===== src/rtl/result_flags_register_if.sv =====
// Control class package and flag-register bus for cpu32e2.
// Member names follow the controller/datapath signal names.
package resultFlagsGroup;
  typedef enum logic [2:0] {
    NO_OP,
    LOAD_ARITH,
    LOAD_ARITH_O,
    LOAD_LOGIC,
    LOAD_MULT,
    LOAD_SHIFT
  } controlBus;
endpackage

interface result_flags_register_if #(
  parameter int DATA_WIDTH = 32
);
  import resultFlagsGroup::*;

  logic                    enable;
  controlBus               resultFlagsControl;
  logic [DATA_WIDTH-1:0]   alu_result;
  logic                    alu_carry;
  logic                    alu_overflow;
  logic [DATA_WIDTH-1:0]   shift_result;
  logic                    shift_carry;
  logic                    shift_zero_count;
  logic [2*DATA_WIDTH-1:0] mult_result;
  logic                    mult_overflow;
  logic                    mult_valid;
  logic                    flags_save;
  logic                    flags_restore;
  logic                    flags_write;
  logic [3:0]              flags_wdata;
  logic [3:0]              flags;
  logic [3:0]              shadow_flags;
  logic                    busy;

  modport master (
    output enable, resultFlagsControl,
    output alu_result, alu_carry, alu_overflow,
    output shift_result, shift_carry, shift_zero_count,
    output mult_result, mult_overflow, mult_valid,
    output flags_save, flags_restore,
    output flags_write, flags_wdata,
    input  flags, shadow_flags, busy
  );

  modport slave (
    input  enable, resultFlagsControl,
    input  alu_result, alu_carry, alu_overflow,
    input  shift_result, shift_carry, shift_zero_count,
    input  mult_result, mult_overflow, mult_valid,
    input  flags_save, flags_restore,
    input  flags_write, flags_wdata,
    output flags, shadow_flags, busy
  );
endinterface


===== src/rtl/result_flags_register.sv =====
// Architectural N/Z/O/C flags with multiply wait,
// interrupt shadow copy and software write path.
module result_flags_register
  import resultFlagsGroup::*;
#(
  parameter int DATA_WIDTH = 32
) (
  input logic clk,
  input logic reset,
  result_flags_register_if.slave bus
);

  typedef enum logic {
    IDLE,
    WAIT_MULT
  } state_t;

  state_t     state_q, state_d;
  logic [3:0] flags_q, flags_d;
  logic [3:0] shadow_q, shadow_d;
  logic [3:0] cls_flags;

  logic alu_z, alu_n;
  logic sh_z, sh_n;
  logic mu_z, mu_n;
  logic accept, mult_go, mult_cap;
  logic in_wait;

  assign alu_z = ~|bus.alu_result;
  assign alu_n = bus.alu_result[DATA_WIDTH-1];
  assign sh_z  = ~|bus.shift_result;
  assign sh_n  = bus.shift_result[DATA_WIDTH-1];
  assign mu_z  = ~|bus.mult_result;
  assign mu_n  = bus.mult_result[2*DATA_WIDTH-1];

  assign in_wait = (state_q == WAIT_MULT);
  assign accept  = bus.enable & ~in_wait
                 & (bus.resultFlagsControl != NO_OP);
  assign mult_go = accept
                 & (bus.resultFlagsControl == LOAD_MULT);
  // A product either completes a pending wait or
  // lands in the same cycle the class is accepted.
  assign mult_cap = bus.mult_valid & (in_wait | mult_go);

  always_comb begin
    cls_flags = flags_q;
    unique case (1'b1)
      (bus.resultFlagsControl == LOAD_ARITH):
        cls_flags = {alu_n, alu_z,
                     flags_q[1], bus.alu_carry};
      (bus.resultFlagsControl == LOAD_ARITH_O):
        cls_flags = {alu_n, alu_z,
                     bus.alu_overflow, bus.alu_carry};
      (bus.resultFlagsControl == LOAD_LOGIC):
        cls_flags = {alu_n, alu_z, 2'b00};
      (bus.resultFlagsControl == LOAD_SHIFT):
        if (!bus.shift_zero_count)
          cls_flags = {sh_n, sh_z,
                       flags_q[1], bus.shift_carry};
      default: cls_flags = flags_q;
    endcase
  end

  always_comb begin
    flags_d = flags_q;
    if (bus.flags_restore)
      flags_d = shadow_q;
    else if (bus.flags_write)
      flags_d = bus.flags_wdata;
    else if (mult_cap)
      flags_d = {mu_n, mu_z,
                 bus.mult_overflow, bus.mult_overflow};
    else if (accept && !mult_go)
      flags_d = cls_flags;
  end

  always_comb begin
    shadow_d = shadow_q;
    if (bus.flags_save)
      shadow_d = flags_q;
  end

  always_comb begin
    state_d = state_q;
    if (bus.flags_restore || bus.flags_write)
      state_d = IDLE;
    else if (in_wait && bus.mult_valid)
      state_d = IDLE;
    else if (mult_go && !bus.mult_valid)
      state_d = WAIT_MULT;
  end

  always_ff @(posedge clk) begin
    if (!reset) begin
      state_q  <= IDLE;
      flags_q  <= 4'b0000;
      shadow_q <= 4'b0000;
    end else begin
      state_q  <= state_d;
      flags_q  <= flags_d;
      shadow_q <= shadow_d;
    end
  end

  assign bus.flags        = flags_q;
  assign bus.shadow_flags = shadow_q;
  assign bus.busy         = in_wait;

endmodule


===== src/flat_wrapper.sv =====
// flat-port wrapper written by rule: the top's interface ports become plain ports
module result_flags_register_flat import resultFlagsGroup::*;
#(
  parameter int DATA_WIDTH = 32
)
  (clk, reset, bus_enable, bus_resultFlagsControl, bus_alu_result, bus_alu_carry, bus_alu_overflow, bus_shift_result, bus_shift_carry, bus_shift_zero_count, bus_mult_result, bus_mult_overflow, bus_mult_valid, bus_flags_save, bus_flags_restore, bus_flags_write, bus_flags_wdata, bus_flags, bus_shadow_flags, bus_busy);
  result_flags_register_if #(.DATA_WIDTH(DATA_WIDTH)) bus_i ();
  input logic clk;
  input logic reset;
  input wire logic [$bits(bus_i.enable)-1:0] bus_enable;
  input wire logic [$bits(bus_i.resultFlagsControl)-1:0] bus_resultFlagsControl;
  input wire logic [$bits(bus_i.alu_result)-1:0] bus_alu_result;
  input wire logic [$bits(bus_i.alu_carry)-1:0] bus_alu_carry;
  input wire logic [$bits(bus_i.alu_overflow)-1:0] bus_alu_overflow;
  input wire logic [$bits(bus_i.shift_result)-1:0] bus_shift_result;
  input wire logic [$bits(bus_i.shift_carry)-1:0] bus_shift_carry;
  input wire logic [$bits(bus_i.shift_zero_count)-1:0] bus_shift_zero_count;
  input wire logic [$bits(bus_i.mult_result)-1:0] bus_mult_result;
  input wire logic [$bits(bus_i.mult_overflow)-1:0] bus_mult_overflow;
  input wire logic [$bits(bus_i.mult_valid)-1:0] bus_mult_valid;
  input wire logic [$bits(bus_i.flags_save)-1:0] bus_flags_save;
  input wire logic [$bits(bus_i.flags_restore)-1:0] bus_flags_restore;
  input wire logic [$bits(bus_i.flags_write)-1:0] bus_flags_write;
  input wire logic [$bits(bus_i.flags_wdata)-1:0] bus_flags_wdata;
  output wire logic [$bits(bus_i.flags)-1:0] bus_flags;
  output wire logic [$bits(bus_i.shadow_flags)-1:0] bus_shadow_flags;
  output wire logic [$bits(bus_i.busy)-1:0] bus_busy;
  assign bus_i.enable = bus_enable;
  assign bus_i.resultFlagsControl = bus_resultFlagsControl;
  assign bus_i.alu_result = bus_alu_result;
  assign bus_i.alu_carry = bus_alu_carry;
  assign bus_i.alu_overflow = bus_alu_overflow;
  assign bus_i.shift_result = bus_shift_result;
  assign bus_i.shift_carry = bus_shift_carry;
  assign bus_i.shift_zero_count = bus_shift_zero_count;
  assign bus_i.mult_result = bus_mult_result;
  assign bus_i.mult_overflow = bus_mult_overflow;
  assign bus_i.mult_valid = bus_mult_valid;
  assign bus_i.flags_save = bus_flags_save;
  assign bus_i.flags_restore = bus_flags_restore;
  assign bus_i.flags_write = bus_flags_write;
  assign bus_i.flags_wdata = bus_flags_wdata;
  assign bus_flags = bus_i.flags;
  assign bus_shadow_flags = bus_i.shadow_flags;
  assign bus_busy = bus_i.busy;
  result_flags_register #(.DATA_WIDTH(DATA_WIDTH)) u_core (.clk(clk), .reset(reset), .bus(bus_i));
endmodule

===== config.mk =====
export PLATFORM = ihp-sg13g2
export DESIGN_NAME = result_flags_register_flat
export DESIGN_NICKNAME = d
export VERILOG_FILES = /design/src/rtl/result_flags_register_if.sv /design/src/rtl/result_flags_register.sv /design/src/flat_wrapper.sv
export SDC_FILE = /design/constraint.sdc
export NUM_CORES = 1
export LEC_CHECK = 0
export ABC_AREA = 1
export BUFFER_PORTS_ARGS = -buffer_cell sg13g2_buf_2
export CORE_ASPECT_RATIO = 1.2
export CORE_MARGIN = 17
export CORE_UTILIZATION = 36
export DETAILED_ROUTE_END_ITERATION = 10
export PLACE_DENSITY = 0.82
export SYNTH_ARGS = -nofsm -noshare
export SYNTH_HDL_FRONTEND = slang
export SYNTH_SLANG_ARGS = --single-unit

===== constraint.sdc =====
create_clock -name clk -period 0.9 [get_ports clk]
set_input_delay 0.045 -clock clk [delete_from_list [all_inputs] [get_ports clk]]
set_output_delay 0.045 -clock clk [all_outputs]
set_load 0.05 [all_outputs]

After elaboration in Yosys (flattened, before gate mapping)
Index checks and enable logic that the tools add are counted.
{"block": "word_totals", "mem_bits_rw": 0, "ff_bits": 9, "elab_cells": 44, "latch_bits": 0, "input_bits": 147, "rom_bits": 0, "n_memories": 0}
{"block": "op_classes", "div": 0, "n_eq_ne": 8, "mul": 0, "mux": 6, "add_sub_neg": 0, "reduce_logical": 19, "magnitude_cmp": 0, "bitwise_logic": 7, "shift": 0}
{"operator": "32-bit OR reduction", "count": 2}
{"operator": "64-bit OR reduction", "count": 1}
{"operator": "4-bit 2-to-1 mux", "count": 5}
{"operator": "4-bit one-hot mux with 4 select lines", "count": 1}
{"operator": "4-bit by 3-bit != test with 1-bit output (second input constant)", "count": 2}
{"operator": "7-bit nonzero test", "count": 1}
{"operator": "3-bit by 2-bit equality test with 1-bit output (second input constant)", "count": 2}
{"operator": "3-bit equality test (second input constant)", "count": 2}
{"operator": "1-bit zero test", "count": 5}
{"operator": "5-bit by 4-bit != test with 1-bit output (second input constant)", "count": 1}
{"operator": "5-bit nonzero test", "count": 1}
{"operator": "1-bit bitwise AND", "count": 4}
{"operator": "4-bit AND reduction", "count": 1}
{"operator": "4-bit nonzero test", "count": 1}
{"operator": "3-bit by 1-bit equality test with 1-bit output (second input constant)", "count": 1}
{"operator": "1-bit logical AND", "count": 3}
{"operator": "3-bit AND reduction", "count": 1}
{"operator": "3-bit nonzero test", "count": 1}
{"operator": "3-bit OR reduction", "count": 1}
{"operator": "1-bit inverter", "count": 2}
{"operator": "1-bit logical OR", "count": 1}
{"operator": "1-bit OR", "count": 1}

Depth between registers and ports, before layout
Gate-level depths: netlist of the first run.
{"block": "logic_depth", "word_depth": 10, "mapped_depth": 9, "mapped_depth_nobuf": 9}

Least setup slack after synthesis of the first run
No wires, ideal clock.
{"block": "synth_path", "kind": "reg2reg", "from": "register u_core.state_q (netlist: u_core.bus.busy)", "to": "register u_core.flags_q[0] (netlist: u_core.bus.flags[0])", "arrival_time_ps": 860, "period_less_slack_ps": 983, "path_stages_with_launch": 9, "setup_slack_ps": -83, "path_cell_list": "dfrbpq_1 > nor2b_2 > nand3_1 > nand2_2 > nand2_2 > nand2_2 > nor2b_2 > nand2_1 > a21oi_1"}
{"block": "synth_via", "elab_chain_cells": 9}
{"element": "from (decl)", "line_no": "result_flags_register.sv:18", "text": "state_t state_q, state_d;"}
{"element": "from (signal assigned)", "line_no": "result_flags_register.sv:99", "text": "state_q <= state_d;"}
{"element": "1-bit inverter", "line_no": "result_flags_register.sv:37", "text": "assign accept = bus.enable & ~in_wait"}
{"element": "1-bit bitwise AND", "line_no": "result_flags_register.sv:37"}
{"element": "1-bit bitwise AND", "line_no": "result_flags_register.sv:38", "text": "& (bus.resultFlagsControl != NO_OP);"}
{"element": "1-bit bitwise AND", "line_no": "result_flags_register.sv:40", "text": "& (bus.resultFlagsControl == LOAD_MULT);"}
{"element": "1-bit OR", "line_no": "result_flags_register.sv:43", "text": "assign mult_cap = bus.mult_valid & (in_wait | mult_go);"}
{"element": "1-bit bitwise AND", "line_no": "result_flags_register.sv:43"}
{"element": "4-bit 2-to-1 mux", "line_no": "result_flags_register.sv:70", "text": "else if (mult_cap)"}
{"element": "4-bit 2-to-1 mux", "line_no": "result_flags_register.sv:68", "text": "else if (bus.flags_write)"}
{"element": "4-bit 2-to-1 mux", "line_no": "result_flags_register.sv:66", "text": "if (bus.flags_restore)"}
{"element": "to (signal assigned)", "line_no": "result_flags_register.sv:100", "text": "flags_q <= flags_d;"}
{"element": "to (decl)", "line_no": "result_flags_register.sv:19", "text": "logic [3:0] flags_q, flags_d;"}
Parallel ways exist; a longest one is shown, timed or not.
A chain may end at the register's enable or synchronous reset.

Final worst setup path of the first run
{"block": "layout_path", "from": "register u_core.state_q (netlist: u_core.bus.busy)", "to": "register u_core.flags_q[1] (netlist: u_core.bus.flags[1])"}
Same word-level chain as after synthesis.

==> flow_metrics.py, run 1 <==
metrics = {
    "timing": {
        "timing.fmax_mhz": 1110,
        "timing.final.crit_share": 1.00,
        "period_minus_slack_ns": 0.903,
        "skew_ns": 0.00399,
        "tightest_slew_ns": 0.178,
        "hold_viol": 0,
        "drv_slew": 0,
        "setup_viol": 2,
        "layout_setup_ws_ns": -0.00290,
        "hold_ws_ns": 0.0228,
        "drv_fanout": 0,
        "relSlewSlack": 0.929,
        "rsz0062_at_grt": "yes",
    },
    "global_route": {
        "grt_max_degree": 8,
        "grt_pass1_vias": 1766,
        "grt_pass1_wl_mm": 11.3,
        "overflow": 0,
        "grtUsageTotal": 0.0867,
        "antenna_found_initial": 0,
    },
    "worst_setup_path": {
        "crit_fanout": 4,
        "worstPathRequired_ns": 0.94,
        "r2r_cells": 9,
        "crit_path_end_kind": "flip-flop",
        "r2r_end": "u_core.bus.flags[1]",
        "rr_startpoint": "u_core.bus.busy",
        "crit_family": "simple AND/OR/NAND/NOR gates",
        "critPathArrivalTime_ns": 0.95,
        "critPathLaunchType": "flip-flop",
        "cpMaxStageDelayCell": "dfrbpq_2",
        "max_stage_delay_ns": 0.19,
        "rrSetupSlack_ns": -0.003,
        "crit_type": "flip-flop to flip-flop",
        "cp_cell_sequence": "nor2b_2, nand3_1, nand2_2, nand2_2, nand2_2, nand2_1, nand2_1, nand2_1, a21oi_1",
        "path_buf_inv": 0,
    },
    "logic_synthesis": {
        "seq_area_frac_synth": 0.218,
        "synth-seq-cells": 9,
        "syn_area_um2": 2020,
        "postSynthCellCount": 213,
        "ys_warn_count": 1,
        "syn_area_per_cell_um2": 9.50,
        "synth_top_area_frac": 0.294,
        "netlist-cell-type-count": 18,
        "yosys-top-cells-area": "nor2_1, dfrbpq_1, nand2_1",
        "synth_largest_area_cell": "nor2_1",
    },
    "placement": {
        "port_buffers": 155,
        "dpl.hpwl_mm": 7.25,
        "gp_congestion": 0.631,
        "dpl_cell_area_um2": 3500,
    },
    "status": {
        "violations": "setup timing",
        "status": "finished with violations",
    },
    "die": {
        "start_util": 0.377,
        "dieWidth_um": 102,
        "fp.dieArea_um2": 11900,
        "taps": 0,
        "rows": 21,
        "core_area_um2": 5370,
        "die_h_um": 116,
        "io_pins": 156,
    },
    "layout": {
        "diodes": 0,
        "fin_area_um2": 3590,
        "area_growth_pct": 77.5,
        "nFillCells": 317,
        "nets": 534,
        "drive_above_1_share": 0.433,
    },
    "clocking": {
        "path_clk_slew_ns": 0.04,
        "htreeDepth": 1,
        "root_buffer": "buf_4",
        "cts_hold_buffers": 0,
        "worstSkewPairLatency_ns": 0.17,
        "cts_made_buffers": 3,
        "cts_tree": "done",
        "cts_sinks": 9,
        "clockBufferDepth": 2,
    },
    "routing": {
        "ant_nets": 0,
        "wl_metal2_mm": 4.23,
        "wl_metal4_um": 139,
        "drt-total-wl_mm": 7.83,
        "viasPerCell": 4.42,
        "drc": 0,
        "wl_per_cell_um": 20.3,
        "first_pass_iters": 4,
        "dr_total_vias": 1707,
        "drt_iter0_markers": 28,
        "wl_metal3_mm": 3.46,
    },
    "power_and_ir_drop": {
        "ir_drop_mv": 1.99,
        "power.density_nw_per_um2": 340,
        "power_mw": 1.22,
        "p_leak_nw": 129,
    },
    "job": {
        "cap_violations": 0,
    },
    "min_path": {
        "hold_path_startpoint": "bus_flags_save",
        "hold_end": "u_core.bus.shadow_flags[2]",
        "hold_path_class": "input pin to flip-flop",
        "hold_depth": 2,
    },
}
cells in the mapped netlist:
| cell type | instances |
|---|---|
| nand2b_1 | 6 |
| inv_1 | 16 |
| a21oi_1 | 8 |
| nor2b_2 | 3 |
| nor3_1 | 1 |
| and2_1 | 5 |
| nand3_1 | 7 |
| nand2_1 | 50 |
| nor2b_1 | 8 |
| a22oi_1 | 4 |
| nand3b_1 | 1 |
| tiehi | 1 |
| o21ai_1 | 7 |
| nor2_1 | 82 |
| nand2_2 | 3 |
| nor4_1 | 1 |
| nand4_1 | 1 |
| dfrbpq_1 | 9 |
flip-flops by register name, summed over array words and instances (netlist names):
register and flops:
u_core.bus.flags 4, u_core.bus.busy 1, u_core.bus.shadow_flags 4
repair_timing:
item                       CTS  global route
setup buffers                0             4
gates resized for setup      0             2
setup endpoints to repair    0             4
area by class of cell:
| cell class | count | area, µm² | area share |
|---|---|---|---|
| Multi-Input combinational cell | 187 | 1500 | 0.417 |
| Timing Repair Buffer | 161 | 1450 | 0.404 |
| Sequential cell | 9 | 443 | 0.123 |
| Inverter | 16 | 87.1 | 0.0243 |
| Tie cell | 9 | 65.3 | 0.0182 |
| Clock buffer | 3 | 43.5 | 0.0121 |
| Clock inverter | 1 | 5.44 | 0.00152 |
metal layers:
metal,part of all wire,global-route usage,vias to the layer above
Metal1,-,-,1009
Metal2,0.54,0.217,678
Metal3,0.44,0.139,20
Metal4,0.018,0,0
Metal5,0,0,-
cells by family (layout without fill, tap and decap cells):
logic type	Yosys count	count (layout)	share of synthesized area
simple gates	168	168	0.647
buf+inv	16	181	0.0431
flops	9	9	0.218
other cells	1	9	0.00359
compound gates	19	19	0.0887
worst reg2reg max path: stages, from the launching register on:
cell and delay (ns):
dfrbpq_2 0.19, nor2b_2 0.05, nand3_1 0.10, nand2_2 0.06, nand2_2 0.07, nand2_2 0.07, nand2_1 0.07, nand2_1 0.04
nand2_1 0.05, a21oi_1 0.06
stage by stage:
| stage | worst slack, ns | cells | utilization | TNS [ns] |
|---|---|---|---|---|
| floorplan | -0.00584 | 221 | - | -0.00986 |
| global route | -0.0982 | 386 | 0.668 | -0.342 |
| global placement | 0.0146 | 378 | 0.652 | 0 |
| finish | -0.00290 | 386 | 0.668 | -0.00349 |
| CTS | 0.00249 | 382 | 0.661 | 0 |
| detailed placement | -0.0199 | 378 | 0.652 | -0.0199 |
worst max path at each step:
stage,slack [ns],cells past startpoint,to,from
after floorplan,-0.006,9,u_core.bus.flags[1],u_core.bus.busy
after global placement,0.01,9,u_core.bus.flags[2],bus_flags_restore
after detailed placement,-0.02,9,u_core.bus.flags[2],bus_flags_restore
after CTS,0.002,9,u_core.bus.flags[1],u_core.bus.busy
after global routing,-0.1,9,u_core.bus.flags[1],u_core.bus.busy
final,-0.003,9,u_core.bus.flags[1],u_core.bus.busy
report_power, final:
part | internal (mW) | switching (mW)
combinational | 0.238 | 0.182
sequential | 0.571 | 0.00973
clock | 0.126 | 0.0959
total | 0.934 | 0.288
placed cells by master (no fill, tap or decap):
master,n
a22oi_1,4
buf_2,155
nand3b_1,1
nor3_1,1
a21oi_2,1
nand2_1,50
nor2b_1,7
a21oi_1,7
and2_1,5
nand3_1,7
inv_1,17
tiehi,9
nor2b_2,4
nand4_1,1
nand2_2,3
nand2b_1,6
nor2_1,82
dfrbpq_1,8
o21ai_1,7
buf_1,6
nor4_1,1
buf_4,3
dfrbpq_2,1
(Power assumes the default switching activity.)
==> run 2: changes to the inputs <==
--- a/config.mk
+++ b/config.mk
@@ -5,13 +5,12 @@
 export SDC_FILE = /design/constraint.sdc
 export NUM_CORES = 1
 export LEC_CHECK = 0
-export ABC_AREA = 1
 export BUFFER_PORTS_ARGS = -buffer_cell sg13g2_buf_2
 export CORE_ASPECT_RATIO = 1.2
 export CORE_MARGIN = 17
-export CORE_UTILIZATION = 36
+export CORE_UTILIZATION = 33
 export DETAILED_ROUTE_END_ITERATION = 10
-export PLACE_DENSITY = 0.82
+export PLACE_DENSITY = 0.81
 export SYNTH_ARGS = -nofsm -noshare
 export SYNTH_HDL_FRONTEND = slang
 export SYNTH_SLANG_ARGS = --single-unit
==> run 2 against run 1 <==
The run now ends clean. Register-to-register slack improved by 0.03 ns. Clock power is essentially flat. Flip-flop and latch count stayed put. Setup slack improved by 0.029 ns. Clock-buffer cell count stayed put. Critical path type unchanged. Critical endpoint is now u_core.bus.flags[3]. Largest cell class is now buffers. Largest power group unchanged. Highest routed layer unchanged.
==> flow_metrics.py, run 2 <==
metrics = {
    "power_and_ir_drop": {
        "seqPwrFrac": 0.489,
        "p_int_mw": 0.905,
        "power.density_nw_per_um2": 347,
        "ir_drop_mv": 9.05,
        "combPwrFrac": 0.321,
        "clock_power_share": 0.190,
        "p_sw_frac": 0.218,
        "p_leak_nw": 118,
        "p_sw_mw": 0.252,
    },
    "worst_setup_path": {
        "critPathArrivalTime_ns": 0.92,
        "crit_type": "flip-flop to flip-flop",
        "cp_cell_sequence": "a21oi_2, nand2b_2, buf_1, mux2_1, nor2b_2, o21ai_1",
        "critPathLaunchType": "flip-flop",
        "max_stage_delay_ns": 0.20,
        "crit_family": "flip-flops",
        "path_buf_inv": 1,
        "worstPathRequired_ns": 0.95,
        "crit_path_end_kind": "flip-flop",
        "crit_fanout": 5,
        "cpMaxStageDelayCell": "dfrbpq_2",
    },
    "placement": {
        "dpl.hpwl_mm": 7.72,
        "port_buffers": 155,
        "dpl_cell_area_um2": 3230,
        "gp_congestion": 0.645,
    },
    "die": {
        "taps": 0,
        "core_area_um2": 4970,
        "rows": 20,
        "io_pins": 156,
        "die_h_um": 114,
        "fp.dieArea_um2": 11400,
        "dieWidth_um": 100,
        "start_util": 0.351,
    },
    "logic_synthesis": {
        "netlist-cell-type-count": 29,
        "ys_warn_count": 1,
        "synth_most_common_cell": "nor4_1",
        "ys.flop_type": "dfrbpq_1",
        "postSynthCellCount": 136,
        "yosys-top-cells-area": "dfrbpq_1, nor4_1, nor4_2",
        "syn_area_per_cell_um2": 12.8,
        "synth_top_area_frac": 0.253,
        "ys_top_cells_by_count": "nor4_1, nand2_1, a21oi_1",
        "synth_largest_area_cell": "dfrbpq_1",
        "synth-seq-cells": 9,
        "seq_area_frac_synth": 0.253,
        "syn_area_um2": 1740,
    },
    "clocking": {
        "clockBufferDepth": 2,
        "htreeDepth": 1,
        "cts_tree": "done",
        "cts_made_buffers": 3,
        "root_buffer": "buf_4",
        "worstSkewPairLatency_ns": 0.16,
        "path_clk_slew_ns": 0.04,
        "cts_sinks": 9,
    },
    "timing": {
        "timing.fmax_mhz": 1140,
        "hold_viol": 0,
        "rsz0062_at_grt": "yes",
        "period_minus_slack_ns": 0.874,
        "timing.final.crit_share": 0.971,
        "setup_tns_ns": 0,
        "drv_slew": 0,
        "setup_viol": 0,
        "relSlewSlack": 0.905,
        "drv_fanout": 0,
        "skew_ns": 0.000176,
        "tightest_slew_ns": 0.238,
    },
    "status": {
        "status": "finished, final reports clean",
    },
    "layout": {
        "nets": 460,
        "fin_area_um2": 3330,
        "diodes": 0,
        "layout_common_cells": "buf_2, nor4_1, nand2_1",
        "mostFrequentLayoutCell": "buf_2",
        "area_growth_pct": 91.1,
        "nFillCells": 294,
        "drive_above_1_share": 0.554,
    },
    "min_path": {
        "hold_path_class": "input pin to flip-flop",
    },
    "job": {
        "cap_violations": 0,
    },
    "routing": {
        "wl_per_cell_um": 27.4,
        "ant_nets": 0,
        "drc": 0,
        "dr_total_vias": 1684,
        "drt_iter0_markers": 82,
        "drt-total-wl_mm": 8.54,
        "first_pass_iters": 5,
        "viasPerCell": 5.40,
    },
    "global_route": {
        "grtUsageTotal": 0.101,
        "grt_pass1_wl_mm": 12.0,
        "grt_pass1_vias": 1682,
        "antenna_found_initial": 0,
        "grt_max_degree": 9,
        "overflow": 0,
    },
}
run 2: worst register-to-register path, delay by kind of cell (launching register included):
| family | cells | stage delay (ns) |
|---|---|---|
| AOI/OAI and AO/OA | 2 | 0.14 |
| buffers and inverters | 1 | 0.08 |
| muxes | 1 | 0.16 |
| DFF | 1 | 0.20 |
| and+or+nand+nor | 2 | 0.17 |
run 2: stage by stage:
stage / util / setup slack (ns) / hold slack [ns] / instances / power, mW
after floorplan: - / 0.0162 / 0.103 / 144 / 0.685
after global placement: 0.649 / -0.0471 / 0.198 / 303 / 0.924
after detailed placement: 0.649 / -0.0490 / 0.201 / 303 / 0.935
after CTS: 0.661 / 0.0256 / 0.0260 / 307 / 1.15
after global routing: 0.670 / -0.0400 / 0.0330 / 312 / 1.21
final: 0.670 / 0.0261 / 0.0264 / 312 / 1.16
run 2: layout make-up:
| cell class | count | area, µm² | share of cell area |
|---|---|---|---|
| Inverter | 8 | 43.5 | 0.0131 |
| Sequential cell | 9 | 443 | 0.133 |
| Tie cell | 9 | 65.3 | 0.0196 |
| Timing Repair Buffer | 166 | 1490 | 0.446 |
| Clock buffer | 3 | 43.5 | 0.0131 |
| Multi-Input combinational cell | 116 | 1240 | 0.374 |
| Clock inverter | 1 | 5.44 | 0.00163 |
run 2: per-layer routing:
| layer | global-route usage | share of wire | wire length (µm) |
|---|---|---|---|
| Metal5 | 0 | 0 | 0 |
| Metal4 | 0.00258 | 0.025 | 217 |
| Metal3 | 0.145 | 0.40 | 3400 |
| Metal2 | 0.272 | 0.58 | 4920 |
run 2: cells by family after synthesis:
family                 after synthesis  share of synthesized area
buffers and inverters               10                     0.0416
other                                1                    0.00416
flip-flops                           9                      0.253
AO/OA/AOI/OAI                       23                      0.127
multiplexers                         2                     0.0208
AND/OR/NAND/NOR                     91                      0.554
run 2: power by group through the flow:
stage	Sequential, mW	Clock, mW	Combinational, mW
6_report	0.566	0.220	0.372
5_1_grt	0.566	0.240	0.401
4_1_cts	0.565	0.222	0.365
3_5_place_dp	0.572	0	0.363
3_3_place_gp	0.571	0	0.353
2_1_floorplan	0.594	0	0.0916
run 2: final timing paths:
| check | start | to | slack (ns) | cells past startpoint |
|---|---|---|---|---|
| max | u_core.bus.busy | u_core.bus.flags[3] | 0.03 | 6 |
| min | bus_mult_valid | u_core.bus.busy | 0.03 | 2 |
| max reg2reg | u_core.bus.busy | u_core.bus.flags[3] | 0.03 | 6 |
| min reg2reg | u_core.bus.flags[2] | u_core.bus.flags[2] | 0.31 | 2 |
run 2: what timing repair did:
action / in CTS / in global routing
hold buffers: 0 / 0
pin swaps: 0 / 7
endpoints found under the setup margin: 1 / 4
setup buffers: 0 / 5
resized for setup: 1 / 2
cloned: 0 / 0
==> run 3: changes to the inputs <==
--- a/config.mk
+++ b/config.mk
@@ -10,7 +10,8 @@
 export CORE_MARGIN = 17
 export CORE_UTILIZATION = 33
 export DETAILED_ROUTE_END_ITERATION = 10
-export PLACE_DENSITY = 0.81
+export PLACE_DENSITY_LB_ADDON = 0.08
+export RECOVER_POWER = 100
 export SYNTH_ARGS = -nofsm -noshare
 export SYNTH_HDL_FRONTEND = slang
 export SYNTH_SLANG_ARGS = --single-unit
==> run 3 against run 2 <==
Wire length is 5.9% lower. Power is 0.41% lower. First-iteration DRC count is 39% lower. Final area is 0.71% higher. Critical path depth is 1 lower. Register-to-register slack hardly changed. Setup slack better by 0.0022 ns. Global-route usage is 0.40 points lower. Final cell count is 0.96% higher. Flip-flop and latch count stayed put. Critical endpoint is now u_core.bus.flags[2]. Highest routed layer unchanged.
==> flow_metrics.py, run 3 (synthesized netlist as in run 2, its figures left out) <==
metrics = {
    "clocking": {
        "cts_tree": "done",
        "worstSkewPairLatency_ns": 0.16,
        "path_clk_slew_ns": 0.04,
        "root_buffer": "buf_4",
        "cts_made_buffers": 3,
        "clockBufferDepth": 2,
        "cts_sinks": 9,
        "htreeDepth": 1,
    },
    "power_and_ir_drop": {
        "power_mw": 1.15,
        "ir_drop_mv": 3.57,
        "p_sw_mw": 0.244,
        "combPwrFrac": 0.322,
        "p_leak_nw": 119,
        "seqPwrFrac": 0.491,
        "clock_power_share": 0.187,
        "p_sw_frac": 0.212,
        "power.density_nw_per_um2": 344,
        "p_int_mw": 0.908,
    },
    "global_route": {
        "grt_pass1_wl_mm": 11.8,
        "antenna_found_initial": 0,
        "overflow": 0,
        "grtUsageTotal": 0.0971,
        "grt_max_degree": 9,
        "grt_pass1_vias": 1762,
    },
    "timing": {
        "setup_viol": 0,
        "tightest_slew_ns": 0.224,
        "drv_slew": 0,
        "rsz0062_at_grt": "yes",
        "timing.final.crit_share": 0.969,
        "period_minus_slack_ns": 0.872,
        "relSlewSlack": 0.911,
        "drv_fanout": 0,
        "hold_ws_ns": 0.0343,
        "skew_ns": 0.000133,
        "layout_setup_ws_ns": 0.0283,
        "hold_viol": 0,
        "setup_tns_ns": 0,
        "timing.fmax_mhz": 1150,
    },
    "min_path": {
        "hold_path_startpoint": "bus_mult_valid",
        "hold_end": "u_core.bus.busy",
        "hold_depth": 2,
        "hold_path_class": "input pin to flip-flop",
    },
    "die": {
        "start_util": 0.351,
        "fp.dieArea_um2": 11400,
        "core_area_um2": 4970,
        "die_h_um": 114,
        "rows": 20,
        "io_pins": 156,
        "dieWidth_um": 100,
        "taps": 0,
    },
    "routing": {
        "wl_per_cell_um": 25.5,
        "drt-total-wl_mm": 8.03,
        "ant_nets": 0,
        "dr_total_vias": 1641,
        "drt_iter0_markers": 50,
        "first_pass_iters": 4,
        "viasPerCell": 5.21,
        "drc": 0,
    },
    "placement": {
        "dpl_cell_area_um2": 3290,
        "pre_cts_ws_ns": -0.0328,
        "gp_congestion": 0.617,
        "dpl.hpwl_mm": 7.38,
        "port_buffers": 155,
    },
    "layout": {
        "nets": 463,
        "diodes": 0,
        "drive_above_1_share": 0.537,
        "layout_common_cells": "buf_2, nor4_1, buf_1",
        "fin_area_um2": 3350,
        "area_growth_pct": 92.4,
        "mostFrequentLayoutCell": "buf_2",
    },
    "worst_setup_path": {
        "crit_fanout": 4,
        "rr_startpoint": "u_core.bus.busy",
        "critPathArrivalTime_ns": 0.92,
        "r2r_end": "u_core.bus.flags[2]",
        "critPathLaunchType": "flip-flop",
        "worstPathRequired_ns": 0.95,
        "r2r_cells": 5,
        "rrSetupSlack_ns": 0.03,
        "crit_type": "flip-flop to flip-flop",
        "crit_path_end_kind": "flip-flop",
    },
    "status": {
        "status": "finished, final reports clean",
    },
    "job": {
        "cap_violations": 0,
    },
}
-- run 3: cell count changes in the layout (fill, tap and decap cells not counted) --
cell	previous run	this run
buf_1	11	17
buf_2	155	151
nor3_1	2	3
nor3_2	3	2
buf_8	0	1
-- run 3: what timing repair did --
action	4_1_cts	5_1_grt
hold buffers	0	0
gates resized for setup	0	2
setup buffers	0	2
endpoints found under the setup margin	0	4
-- run 3: worst max path at each step --
stage,startpoint,endpoint,depth (start not counted)
after floorplan,u_core.bus.busy,u_core.bus.flags[2],6
after global placement,bus_mult_result[53],u_core.bus.flags[2],6
after detailed placement,bus_mult_result[53],u_core.bus.flags[2],6
after CTS,u_core.bus.busy,u_core.bus.flags[2],6
after global routing,u_core.bus.busy,u_core.bus.flags[3],5
final,u_core.bus.busy,u_core.bus.flags[2],5
-- run 3: power by group through the flow --
stage               registers (mW)  clock network (mW)  logic [mW]
floorplan                    0.594                   0      0.0916
global placement             0.572                   0       0.360
detailed placement           0.572                   0       0.369
CTS                          0.566               0.220       0.370
global route                 0.567               0.234       0.405
finish                       0.566               0.215       0.372
-- run 3: per-stage QoR --
| step | util | std cells |
|---|---|---|
| floorplan | - | 144 |
| global placement | 0.661 | 309 |
| detailed placement | 0.661 | 309 |
| CTS | 0.671 | 313 |
| global route | 0.675 | 315 |
| finish | 0.675 | 315 |
-- run 3: layout make-up --
type | instances | area [µm²]
clock buffers | 3 | 43.5
clock inverters | 1 | 5.44
fillers | 285 | 1620
inverters | 8 | 43.5
multi-input cells | 116 | 1240
flip-flops and latches | 9 | 443
tie cells | 9 | 65.3
repair buffers | 169 | 1520
-- run 3: critical path, stage by stage (launching register included) --
cell and delay (ns):
dfrbpq_2 0.20, nor2b_2 0.04, and3_1 0.10, nor4_2 0.21, nor2b_2 0.17, nor3_2 0.04
-- run 3: per-layer routing --
layer / wire, µm / GRT usage / up-vias / part of all wire
Metal4: 219 / 0 / 0 / 0.027
Metal1: - / - / 886 / -
Metal2: 4630 / 0.259 / 725 / 0.58
Metal3: 3180 / 0.143 / 30 / 0.40
Metal5: 0 / 0 / - / 0
